`src/rtl/cmos_capture.sv`:
```
// rtl/cmos_capture.sv - CMOS byte stream to RGB565 pixel stream with start-up frame skip
// Pairs sensor bytes into pixels, frames them with sop/eop and flags frames cut short.
module cmos_capture #(
   parameter int H_AP        = 1280,
   parameter int V_AP        = 720,
   parameter int SKIP_FRAMES = 10
) (
   input  logic        clk,
   input  logic        rst_n,
   input  logic        cmos_vsync,
   input  logic        cmos_href,
   input  logic [7:0]  cmos_din,
   output logic        dout_sop,
   output logic        dout_eop,
   output logic        dout_vld,
   output logic [15:0] dout,
   output logic        frame_err
);

   localparam int HW = $clog2(H_AP + 1);
   localparam int VW = $clog2(V_AP + 1);
   localparam int FW = $clog2(SKIP_FRAMES + 2);

   localparam logic [HW-1:0] H_MAX  = HW'(H_AP);
   localparam logic [HW-1:0] H_LAST = HW'(H_AP - 1);
   localparam logic [VW-1:0] V_MAX  = VW'(V_AP);
   localparam logic [VW-1:0] V_LAST = VW'(V_AP - 1);
   localparam logic [FW-1:0] F_SKIP = FW'(SKIP_FRAMES);

   localparam logic [1:0] ST_IDLE    = 2'd0;
   localparam logic [1:0] ST_SKIP    = 2'd1;
   localparam logic [1:0] ST_CAPTURE = 2'd2;

   logic          vsync_r1_q, vsync_r1_d;
   logic          href_r1_q, href_r1_d;
   logic [7:0]    din_r1_q, din_r1_d;
   logic          vsync_r2_q, vsync_r2_d;
   logic          href_r2_q, href_r2_d;
   logic [1:0]    state_q, state_d;
   logic [FW-1:0] fcnt_q, fcnt_d;
   logic [HW-1:0] h_cnt_q, h_cnt_d;
   logic [VW-1:0] v_cnt_q, v_cnt_d;
   logic          phase_q, phase_d;
   logic [7:0]    hi_byte_q, hi_byte_d;
   logic          in_frame_q, in_frame_d;
   logic          vld_q, vld_d;
   logic          sop_q, sop_d;
   logic          eop_q, eop_d;
   logic [15:0]   dout_q, dout_d;
   logic          err_q, err_d;

   logic vs_rise;
   logic href_fall;
   logic capturing;

   assign vs_rise   = vsync_r1_q & ~vsync_r2_q;
   assign href_fall = ~href_r1_q & href_r2_q;
   assign capturing = (state_q == ST_CAPTURE);

   always_comb begin
      vsync_r1_d = cmos_vsync;
      href_r1_d  = cmos_href;
      din_r1_d   = cmos_din;
      vsync_r2_d = vsync_r1_q;
      href_r2_d  = href_r1_q;
      state_d    = state_q;
      fcnt_d     = fcnt_q;
      h_cnt_d    = h_cnt_q;
      v_cnt_d    = v_cnt_q;
      phase_d    = phase_q;
      hi_byte_d  = hi_byte_q;
      in_frame_d = in_frame_q;
      vld_d      = 1'b0;
      sop_d      = 1'b0;
      eop_d      = 1'b0;
      dout_d     = dout_q;
      err_d      = 1'b0;

      case (state_q)
         ST_IDLE: begin
            if (vs_rise) begin
               if (SKIP_FRAMES == 0) begin
                  state_d = ST_CAPTURE;
               end else begin
                  state_d = ST_SKIP;
                  fcnt_d  = FW'(1);
               end
            end
         end
         ST_SKIP: begin
            if (vs_rise) begin
               if (fcnt_q == F_SKIP) begin
                  state_d = ST_CAPTURE;
               end else begin
                  fcnt_d = fcnt_q + FW'(1);
               end
            end
         end
         ST_CAPTURE: begin
            state_d = ST_CAPTURE;
         end
         default: begin
            state_d = ST_IDLE;
         end
      endcase

      // A vsync rise overrides any line event in the same cycle; a coincident byte opens the new frame.
      if (vs_rise) begin
         h_cnt_d    = '0;
         v_cnt_d    = '0;
         phase_d    = 1'b0;
         in_frame_d = 1'b0;
         if (capturing && in_frame_q) begin
            err_d = 1'b1;
         end
         if (capturing && href_r1_q) begin
            hi_byte_d = din_r1_q;
            phase_d   = 1'b1;
         end
      end else if (capturing) begin
         if (href_r1_q) begin
            if (!phase_q) begin
               hi_byte_d = din_r1_q;
               phase_d   = 1'b1;
            end else begin
               phase_d = 1'b0;
               if (h_cnt_q < H_MAX) begin
                  h_cnt_d = h_cnt_q + HW'(1);
                  if (v_cnt_q < V_MAX) begin
                     vld_d  = 1'b1;
                     dout_d = {hi_byte_q, din_r1_q};
                     sop_d  = (h_cnt_q == '0) && (v_cnt_q == '0);
                     eop_d  = (h_cnt_q == H_LAST) && (v_cnt_q == V_LAST);
                     if (sop_d) begin
                        in_frame_d = 1'b1;
                     end
                     if (eop_d) begin
                        in_frame_d = 1'b0;
                     end
                  end
               end
            end
         end else if (href_fall) begin
            h_cnt_d = '0;
            phase_d = 1'b0;
            if (v_cnt_q < V_MAX) begin
               v_cnt_d = v_cnt_q + VW'(1);
            end
         end
      end
   end

   always_ff @(posedge clk or negedge rst_n) begin
      if (!rst_n) begin
         vsync_r1_q <= 1'b0;
         href_r1_q  <= 1'b0;
         din_r1_q   <= 8'd0;
         vsync_r2_q <= 1'b0;
         href_r2_q  <= 1'b0;
         state_q    <= ST_IDLE;
         fcnt_q     <= '0;
         h_cnt_q    <= '0;
         v_cnt_q    <= '0;
         phase_q    <= 1'b0;
         hi_byte_q  <= 8'd0;
         in_frame_q <= 1'b0;
         vld_q      <= 1'b0;
         sop_q      <= 1'b0;
         eop_q      <= 1'b0;
         dout_q     <= 16'd0;
         err_q      <= 1'b0;
      end else begin
         vsync_r1_q <= vsync_r1_d;
         href_r1_q  <= href_r1_d;
         din_r1_q   <= din_r1_d;
         vsync_r2_q <= vsync_r2_d;
         href_r2_q  <= href_r2_d;
         state_q    <= state_d;
         fcnt_q     <= fcnt_d;
         h_cnt_q    <= h_cnt_d;
         v_cnt_q    <= v_cnt_d;
         phase_q    <= phase_d;
         hi_byte_q  <= hi_byte_d;
         in_frame_q <= in_frame_d;
         vld_q      <= vld_d;
         sop_q      <= sop_d;
         eop_q      <= eop_d;
         dout_q     <= dout_d;
         err_q      <= err_d;
      end
   end

   assign dout_vld  = vld_q;
   assign dout_sop  = sop_q;
   assign dout_eop  = eop_q;
   assign dout      = dout_q;
   assign frame_err = err_q;

endmodule

```
`config.mk`:
```
export PLATFORM = ihp-sg13g2
export DESIGN_NAME = cmos_capture
export DESIGN_NICKNAME = d
export VERILOG_FILES = /design/src/rtl/cmos_capture.sv
export SDC_FILE = /design/constraint.sdc
export NUM_CORES = 1
export LEC_CHECK = 0
export ABC_AREA = 0
export BUFFER_PORTS_ARGS = -buffer_cell sg13g2_buf_2
export CORE_UTILIZATION = 45
export DETAILED_ROUTE_END_ITERATION = 6
export PLACE_DENSITY = 0.66
export SKIP_CTS_REPAIR_TIMING = 1
export SLEW_MARGIN = 20
export SYNTH_ARGS = -nofsm -noshare
export SYNTH_HDL_FRONTEND = slang
export SYNTH_SLANG_ARGS = --single-unit
```
`constraint.sdc`:
```
create_clock -name clk -period 1.52 [get_ports clk]
set_clock_uncertainty 0.05 [all_clocks]
set_input_delay 0.076 -clock clk [delete_from_list [all_inputs] [get_ports clk]]
set_output_delay 0.076 -clock clk [all_outputs]
set_load 0.05 [all_outputs]
```
==> impl_metrics.py, run 1 <==
metrics = {
    "floorplan": {
        "die_y_um": 144.1,
        "die_area_um2": 20770,
        "fp.dieW_um": 144.1,
        "fp.coreArea_um2": 11480,
        "io_pins": 32,
        "start_util": 0.4668,
        "nWellTaps": 0,
        "std_cell_rows": 28,
    },
    "setup_path": {
        "crit_buf_inv": 1,
        "startpoint": "state_q[1]",
        "startpoint_type": "register",
        "critPathArrivalTime_ns": 1.55,
        "r2r_start": "state_q[1]",
        "critical_path_class": "reg2reg",
        "slowest_stage": "dfrbpq_1",
        "worstPathRequired_ns": 1.68,
        "crit_path_end_kind": "register",
        "ff2ff_setup_slack_ns": 0.13,
        "crit_chain": "nor2b_2 -> nand4_1 -> a21oi_1 -> and2_1 -> buf_8 -> mux2_2",
        "slowest_delay_ns": 0.22,
        "crit_fanout": 8,
        "crit_family": "simple AND/OR/NAND/NOR gates",
    },
    "detailed_routing": {
        "wl_per_cell_um": 23.89,
        "viasPerCell": 6.236,
        "drc": 0,
        "drtPass1Iterations": 4,
        "final_antenna_net_count": 0,
        "vias": 2089,
        "drtIter0Drc": 121,
        "routed_wl_mm": 8.004,
    },
    "timing": {
        "drv_fanout": 1,
        "maxSlewViolCount": 0,
        "slew_headroom": 0.8957,
        "finalSetupViolCount": 0,
        "finalSetupTns_ns": 0,
        "clock.fmax_mhz": 721.6,
        "timing.hold.ws_ns": 0.1527,
        "worst_slack_ns": 0.1341,
        "period_share": 0.9117,
        "worstMarginPinSlew_ns": 0.2616,
        "post-route-min-period_ns": 1.386,
        "hold_viol": 0,
        "rsz0062_at_grt": "no",
    },
    "outcome": {
        "run_status": "finished with violations",
        "violations": "fanout limit",
    },
    "clock_network": {
        "cts_tree": "built",
        "ctsLongestPathBuffers": 2,
        "clock-sinks": 69,
        "h-tree-depth": 4,
        "cts_made_buffers": 17,
        "clkTransAtPathRegs_ns": 0.03,
        "clockRootBuffer": "buf_4",
        "clkLatencyLatePin_ns": 0.34,
    },
    "pwr": {
        "p_per_area_nw_per_um2": 620.7,
        "ir_drop_mv": 14.69,
        "p_leak_uw": 0.3627,
    },
    "hold_path": {
        "min_path_type": "in2reg",
        "min_from": "cmos_din[6]",
    },
    "global_route": {
        "grt_pass1_vias": 2123,
        "antenna_found_initial": 0,
        "overflow": 0,
        "track_usage": 0.05518,
        "grt_max_degree": 17,
        "grt_pass1_wl_mm": 12.84,
    },
    "yosys": {
        "ys_ff_latch": 69,
        "syn-num-nets": 258,
        "ys_warn_count": 1,
        "synth_top_cell_by_area": "dfrbpq_1",
        "synthTopCellsByArea": "dfrbpq_1 63%, mux2_1 6.4%, o21ai_1 2.5%",
        "ys.flop_type": "dfrbpq_1",
        "synth_area_per_cell_um2": 21.79,
        "netlist_instances": 246,
        "netlist-cell-type-count": 32,
        "synth_seq_area_share": 0.6307,
        "synth_top_area_share": 0.6307,
        "syn_area_um2": 5360,
    },
    "layout": {
        "drive_gt1_frac": 0.1881,
        "fin_nets": 338,
        "diodes": 0,
        "area_delta_synth_final_pct": 19.26,
        "layout.cells.most_common": "dfrbpq_1",
        "final_cell_mix": "69 x dfrbpq_1, 33 x buf_2, 19 x inv_1, 19 x mux2_1",
    },
    "placed_design": {
        "dpl.hpwl_mm": 5.731,
        "gp_congestion": 0.4886,
        "pre_cts_ws_ns": 0.1563,
        "port_buffers": 31,
    },
    "run": {
        "cap_violations": 0,
    },
}
==> area by class of cell <==
cell class	count	area (um2)
sequential	69	3380
clock buffer	17	391.9
multi-input combinational	165	1845
clock inverter	11	59.88
inverter	8	43.55
fill	584	5089
timing repair buffer	65	671.3
==> kinds of logic (layout without fill, tap and decap cells) <==
kind of cell / count (synthesis) / count (layout) / synth area share
AO/OA/AOI/OAI: 38 / 38 / 0.07040
AND/OR/NAND/NOR: 94 / 94 / 0.1666
flip-flops: 69 / 69 / 0.6307
multiplexers: 24 / 24 / 0.08294
XOR/XNOR: 9 / 9 / 0.02437
buffers and inverters: 12 / 101 / 0.02505
==> Yosys cell counts (all sizes together) (5+ instances only) <==
| master | count |
|---|---|
| nor4 | 7 |
| nor3 | 6 |
| nand2 | 13 |
| nor2b | 5 |
| a21oi | 16 |
| nor2 | 18 |
| mux2 | 24 |
| a21o | 5 |
| o21ai | 15 |
| nand3 | 11 |
| xnor2 | 6 |
| and2 | 6 |
| nand4 | 7 |
| inv | 8 |
| dfrbpq | 69 |
| nand2b | 7 |
==> registers in the layout (all words and copies together) (netlist names) <==
name        count
frame_err       1
v_cnt_q        10
hi_byte_q       8
vsync_r1_q      1
dout           16
vsync_r2_q      1
din_r1_q        8
in_frame_q      1
href_r2_q       1
h_cnt_q        11
dout_eop        1
dout_vld        1
phase_q         1
fcnt_q          4
state_q         2
dout_sop        1
href_r1_q       1
==> power by group <==
group          switching (uW)  internal [uW]
Clock                     505            814
Sequential               34.5           2510
Combinational            56.3           50.0
==> path summary, 6_finish.rpt <==
path / cells past startpoint / to
max in group asynchronous: 4 / din_r1_q[1]
setup / recovery: 6 / dout[2]
hold reg to reg: 0 / vsync_r2_q
setup reg to reg: 6 / dout[2]
hold / removal: 2 / din_r1_q[6]
min in group asynchronous: 2 / v_cnt_q[5]
==> metrics by stage <==
stage               std cells  instance area (um2)  total power (uW)  utilization
global placement          296                 5761              2653       0.5017
CTS                       324                 6213              3974       0.5411
finish                    335                 6392              3967       0.5567
floorplan                 246                 5360              2600            -
global route              335                 6392              4105       0.5567
detailed placement        296                 5761              2656       0.5017
==> metal layers <==
layer	up-vias	track usage	routed length (um)
Metal2	937	0.1341	3963
Metal1	1099	-	-
Metal5	-	0	0
Metal4	0	0	320
Metal3	53	0.09154	3721
No activity file was read; power rests on OpenSTA's default activity.
==> inputs of run 2 (changes only) <==
CELL_PAD_IN_SITES_DETAIL_PLACEMENT = 1   (was not set)
CELL_PAD_IN_SITES_GLOBAL_PLACEMENT = 1   (was not set)
PLACE_DENSITY = 0.76   (was 0.66)
==> run 2 against run 1 <==
Against the previous run: the run still ends with fanout limit unresolved; sequential share of layout area is 0.22 points lower; utilization is 0.24 points higher; die area stayed put; routed wire length is 13% higher; critical path depth is 1 higher; non-clock buffer count is 7 higher; setup slack hardly changed; combinational power is 7% higher; first-iteration DRC count is 12% higher; fmax hardly changed; cell count is 2.1% higher; highest routed layer unchanged.
==> impl_metrics.py, run 2 (synthesis results as in run 1) <==
metrics = {
    "pwr": {
        "power.total_uw": 3981,
        "p_per_area_nw_per_um2": 620.2,
        "pwr-share-comb": 0.028,
        "ir_drop_mv": 6.475,
        "netSwitchingFraction": 0.1528,
        "p_sw_uw": 608.3,
        "p_leak_uw": 0.3238,
        "pwr-share-seq": 0.638,
        "p_int_uw": 3372,
        "power.share.clock": 0.333,
    },
    "outcome": {
        "run_status": "finished with violations",
        "violations": "fanout limit",
    },
    "layout": {
        "largest_reg_flops": 16,
        "diodes": 0,
        "drive_gt1_frac": 0.1784,
        "final_cell_mix": "69 x dfrbpq_1, 32 x buf_2, 28 x buf_1, 19 x inv_1, 19 x mux2_1",
        "final_cell_area_um2": 6419,
        "fin_nets": 345,
        "layout.cells.most_common": "dfrbpq_1",
        "area_delta_synth_final_pct": 19.77,
        "stdcell_count": 342,
    },
    "global_route": {
        "antenna_found_initial": 0,
        "track_usage": 0.06423,
        "overflow": 0,
        "grt_pass1_vias": 2291,
        "grt_pass1_wl_mm": 15.11,
        "grt_max_degree": 17,
    },
    "setup_path": {
        "reg2reg_depth": 7,
        "crit_fanout": 7,
        "critPathArrivalTime_ns": 1.54,
        "critical_path_class": "reg2reg",
        "startpoint_type": "register",
        "r2r_end": "v_cnt_q[7]",
        "r2r_start": "state_q[1]",
        "worstPathRequired_ns": 1.68,
        "startpoint": "state_q[1]",
        "crit_path_end_kind": "register",
        "ff2ff_setup_slack_ns": 0.13,
    },
    "placed_design": {
        "gp_congestion": 0.4690,
        "dpl.hpwl_mm": 6.632,
        "pre_cts_ws_ns": 0.1120,
        "numPlacedInstances": 303,
        "port_buffers": 31,
        "placed_area_um2": 5786,
    },
    "detailed_routing": {
        "wl_per_cell_um": 26.49,
        "drtPass1Iterations": 4,
        "final_antenna_net_count": 0,
        "vias": 2096,
        "viasPerCell": 6.129,
        "routed_wl_mm": 9.060,
        "drtIter0Drc": 135,
        "drc": 0,
    },
    "hold_path": {
        "holdPathEnd": "vsync_r1_q",
        "min_path_type": "in2reg",
        "min_from": "cmos_vsync",
        "hold_depth": 2,
    },
    "clock_network": {
        "clock-sinks": 69,
        "cts_tree": "built",
        "clockRootBuffer": "buf_4",
        "h-tree-depth": 4,
        "clkLatencyLatePin_ns": 0.33,
        "ctsLongestPathBuffers": 2,
        "cts_made_buffers": 17,
        "clkTransAtPathRegs_ns": 0.03,
    },
    "floorplan": {
        "fp.dieW_um": 144.1,
        "nWellTaps": 0,
        "die_y_um": 144.1,
        "fp.coreArea_um2": 11480,
        "std_cell_rows": 28,
        "io_pins": 32,
        "die_area_um2": 20770,
        "start_util": 0.4668,
    },
    "timing": {
        "period_share": 0.9116,
        "post-route-min-period_ns": 1.386,
        "finalSetupTns_ns": 0,
        "slew_headroom": 0.8932,
        "worstMarginPinSlew_ns": 0.2677,
        "clock.fmax_mhz": 721.7,
        "rsz0062_at_grt": "no",
        "worst_slack_ns": 0.1343,
        "finalSetupViolCount": 0,
        "maxSlewViolCount": 0,
        "drv_fanout": 1,
        "hold_viol": 0,
    },
    "run": {
        "cap_violations": 0,
    },
}
run 2: cell types whose count changed in the layout (fill, tap and decap cells not counted):
| cell | change |
|---|---|
| and2_2 | +1 |
| and2_1 | -1 |
| buf_2 | -1 |
| buf_4 | -1 |
| buf_8 | -1 |
| buf_1 | +10 |
run 2: worst max-delay path, cell delays in order, from the launching register on:
cell	delay [ns]
dfrbpq_1	0.21
nor2b_2	0.13
buf_1	0.15
nand3b_1	0.13
a21o_1	0.21
buf_1	0.14
or3_1	0.16
a21oi_1	0.07
run 2: how the worst max path moves through the flow:
stage / endpoint / slack (ns) / cells after the start
after global routing: v_cnt_q[7] / 0.03 / 7
after CTS: dout[2] / 0.11 / 6
final: v_cnt_q[7] / 0.13 / 7
after detailed placement: dout[2] / 0.11 / 6
after global placement: v_cnt_q[7] / 0.19 / 7
after floorplan: dout[10] / 0.30 / 7
run 2: final cells by class:
| type | instances | area [um2] |
|---|---|---|
| clock inverters | 11 | 59.88 |
| flip-flops and latches | 69 | 3380 |
| repair buffers | 72 | 696.7 |
| clock buffers | 17 | 391.9 |
| multi-input cells | 165 | 1847 |
| inverters | 8 | 43.55 |
| fillers | 712 | 5062 |
run 2: stage by stage:
step	utilization	hold WS (ns)
final	0.5591	0.1530
after global routing	0.5591	0.1275
after CTS	0.5433	-0.2381
after detailed placement	0.5040	0.1173
after global placement	0.5040	0.1167
after floorplan	-	0.05823
run 2: power groups by stage:
stage	registers [uW]	clock network, uW	logic (uW)
after floorplan	2560	0	41.6
after global placement	2560	0	91.6
after detailed placement	2570	0	96.4
after CTS	2540	1360	97.4
after global routing	2550	1440	129
final	2540	1330	113
run 2: metal layers:
| layer | vias up | GRT usage | routed length (um) |
|---|---|---|---|
| Metal1 | 1116 | - | - |
| Metal2 | 956 | 0.1779 | 5255 |
| Metal3 | 24 | 0.09005 | 3619 |
| Metal4 | 0 | 0 | 184 |
| Metal5 | - | 0 | 0 |
==> inputs of run 3 (changes only) <==
CORE_UTILIZATION = 49   (was 45)
CTS_BUF_LIST = sg13g2_buf_4   (was not set)
PLACE_DENSITY = 0.82   (was 0.76)
==> run 3 against run 2 <==
Against the previous run: sequential cell count stayed put; sequential share of layout area is 1.3 points higher; the run still ends with fanout limit unresolved; critical endpoint is now dout[4]; first-iteration DRC count is 11% lower; highest routed layer unchanged; cell count is 0.58% lower; hold slack better by 0.027 ns; design area is 2.4% lower; non-clock buffer count is 2 lower; count of clock-buffer cells in the layout stayed put; critical path depth is 1 lower.
==> impl_metrics.py, run 3 (synthesis results as in run 1) <==
metrics = {
    "pwr": {
        "p_int_uw": 2980,
        "p_leak_uw": 0.2761,
        "pwr-share-comb": 0.032,
        "power.share.clock": 0.244,
        "ir_drop_mv": 3.448,
        "p_sw_uw": 523.2,
        "pwr-share-seq": 0.724,
        "netSwitchingFraction": 0.1493,
        "p_per_area_nw_per_um2": 559.3,
    },
    "timing": {
        "clock.fmax_mhz": 705.1,
        "period_share": 0.9330,
        "post-route-min-period_ns": 1.418,
        "slew_headroom": 0.8991,
        "worstMarginPinSlew_ns": 0.2530,
        "finalSetupViolCount": 0,
        "drv_fanout": 1,
        "maxSlewViolCount": 0,
        "worst_slack_ns": 0.1018,
        "hold_viol": 0,
    },
    "layout": {
        "area_delta_synth_final_pct": 16.89,
        "final_cell_area_um2": 6265,
        "nFillCells": 646,
        "diodes": 0,
        "utilization": 0.5894,
        "layout.cells.most_common": "dfrbpq_1",
        "multi_input_area_um2": 1845,
        "seqCellArea_um2": 3380,
        "final_cell_mix": "69 x dfrbpq_1, 32 x buf_2, 25 x buf_1, 19 x inv_1, 19 x mux2_1",
        "drive_gt1_frac": 0.1794,
        "largest_reg_flops": 16,
        "fin_nets": 343,
    },
    "placed_design": {
        "port_buffers": 31,
        "placed_area_um2": 5752,
        "pre_cts_ws_ns": 0.04066,
        "gp_congestion": 0.4568,
        "dpl.hpwl_mm": 6.564,
    },
    "clock_network": {
        "clockRootBuffer": "buf_4",
        "clkLatencyLatePin_ns": 0.28,
        "cts_made_buffers": 17,
        "cts_tree": "built",
        "h-tree-depth": 4,
        "clkTransAtPathRegs_ns": 0.04,
        "ctsLongestPathBuffers": 2,
        "clock-sinks": 69,
    },
    "detailed_routing": {
        "wirelength_metal2_mm": 5.596,
        "drtIter0Drc": 120,
        "viasPerCell": 6.200,
        "routed_wl_mm": 9.401,
        "drc": 0,
        "wl_per_cell_um": 27.65,
        "final_antenna_net_count": 0,
        "routed-wl-metal3_mm": 3.778,
        "drtPass1Iterations": 4,
        "vias": 2108,
        "route.metal4.wl_um": 27,
    },
    "outcome": {
        "run_status": "finished with violations",
        "violations": "fanout limit",
    },
    "setup_path": {
        "crit_path_end_kind": "register",
        "crit_chain": "nor2b_2 -> nand4_1 -> a21oi_1 -> and2_1 -> buf_4 -> mux2_2",
        "crit_buf_inv": 1,
        "critPathArrivalTime_ns": 1.53,
        "critical_path_class": "reg2reg",
        "slowest_stage": "dfrbpq_1",
        "startpoint_type": "register",
        "crit_family": "simple AND/OR/NAND/NOR gates",
        "crit_fanout": 8,
        "slowest_delay_ns": 0.23,
        "worstPathRequired_ns": 1.63,
    },
    "floorplan": {
        "fp.coreArea_um2": 10630,
        "die_area_um2": 19480,
        "fp.dieW_um": 139.6,
        "io_pins": 32,
        "nWellTaps": 0,
        "die_y_um": 139.6,
        "start_util": 0.5042,
        "std_cell_rows": 27,
    },
    "global_route": {
        "grt_pass1_wl_mm": 14.63,
        "overflow": 0,
        "grt_max_degree": 17,
        "track_usage": 0.06851,
        "grt_pass1_vias": 2275,
        "antenna_found_initial": 0,
    },
    "run": {
        "cap_violations": 0,
    },
    "hold_path": {
        "min_path_type": "reg2reg",
    },
}
run 3: changes by cell type in the layout (fill, tap and decap cells not counted):
cell,change
buf_4,+17
buf_8,-16
buf_1,-3
and2_1,+1
and2_2,-1
run 3: path summary, 6_finish.rpt:
path | to | slack [ns] | depth (start not counted) | startpoint
setup / recovery | dout[4] | 0.10 | 6 | state_q[1]
hold / removal | vsync_r2_q | 0.18 | 0 | vsync_r1_q
setup reg to reg | dout[4] | 0.10 | 6 | state_q[1]
hold reg to reg | vsync_r2_q | 0.18 | 0 | vsync_r1_q
max in group asynchronous | dout[4] | 0.59 | 4 | rst_n
min in group asynchronous | hi_byte_q[1] | 0.35 | 2 | rst_n
run 3: metal layers:
layer,vias up,GRT usage,share of wire
Metal4,0,0,0.0029
Metal5,-,0,0
Metal1,1113,-,-
Metal3,4,0.1009,0.40
Metal2,991,0.1835,0.60
run 3: cell type report:
type,instances,area share
clock buffers,17,0.03939
clock inverters,11,0.009557
inverters,8,0.006950
multi-input cells,165,0.2945
flip-flops and latches,69,0.5395
repair buffers,70,0.1100
run 3: power groups by stage:
stage                     Clock, uW  Combinational (uW)  Sequential, uW
after floorplan                   0                41.6            2560
after global placement            0                87.7            2570
after detailed placement          0                93.5            2570
after CTS                       871                94.2            2540
after global routing            944                 125            2540
final                           854                 112            2540
run 3: stage by stage:
| step | hold slack [ns] | instances | setup TNS [ns] | power [uW] |
|---|---|---|---|---|
| final | 0.1800 | 340 | 0 | 3504 |
| after global routing | 0.1662 | 340 | -0.01478 | 3609 |
| after CTS | -0.1868 | 326 | 0 | 3503 |
| after detailed placement | 0.1172 | 298 | 0 | 2661 |
| after global placement | 0.1170 | 298 | 0 | 2654 |
| after floorplan | 0.05823 | 246 | 0 | 2600 |
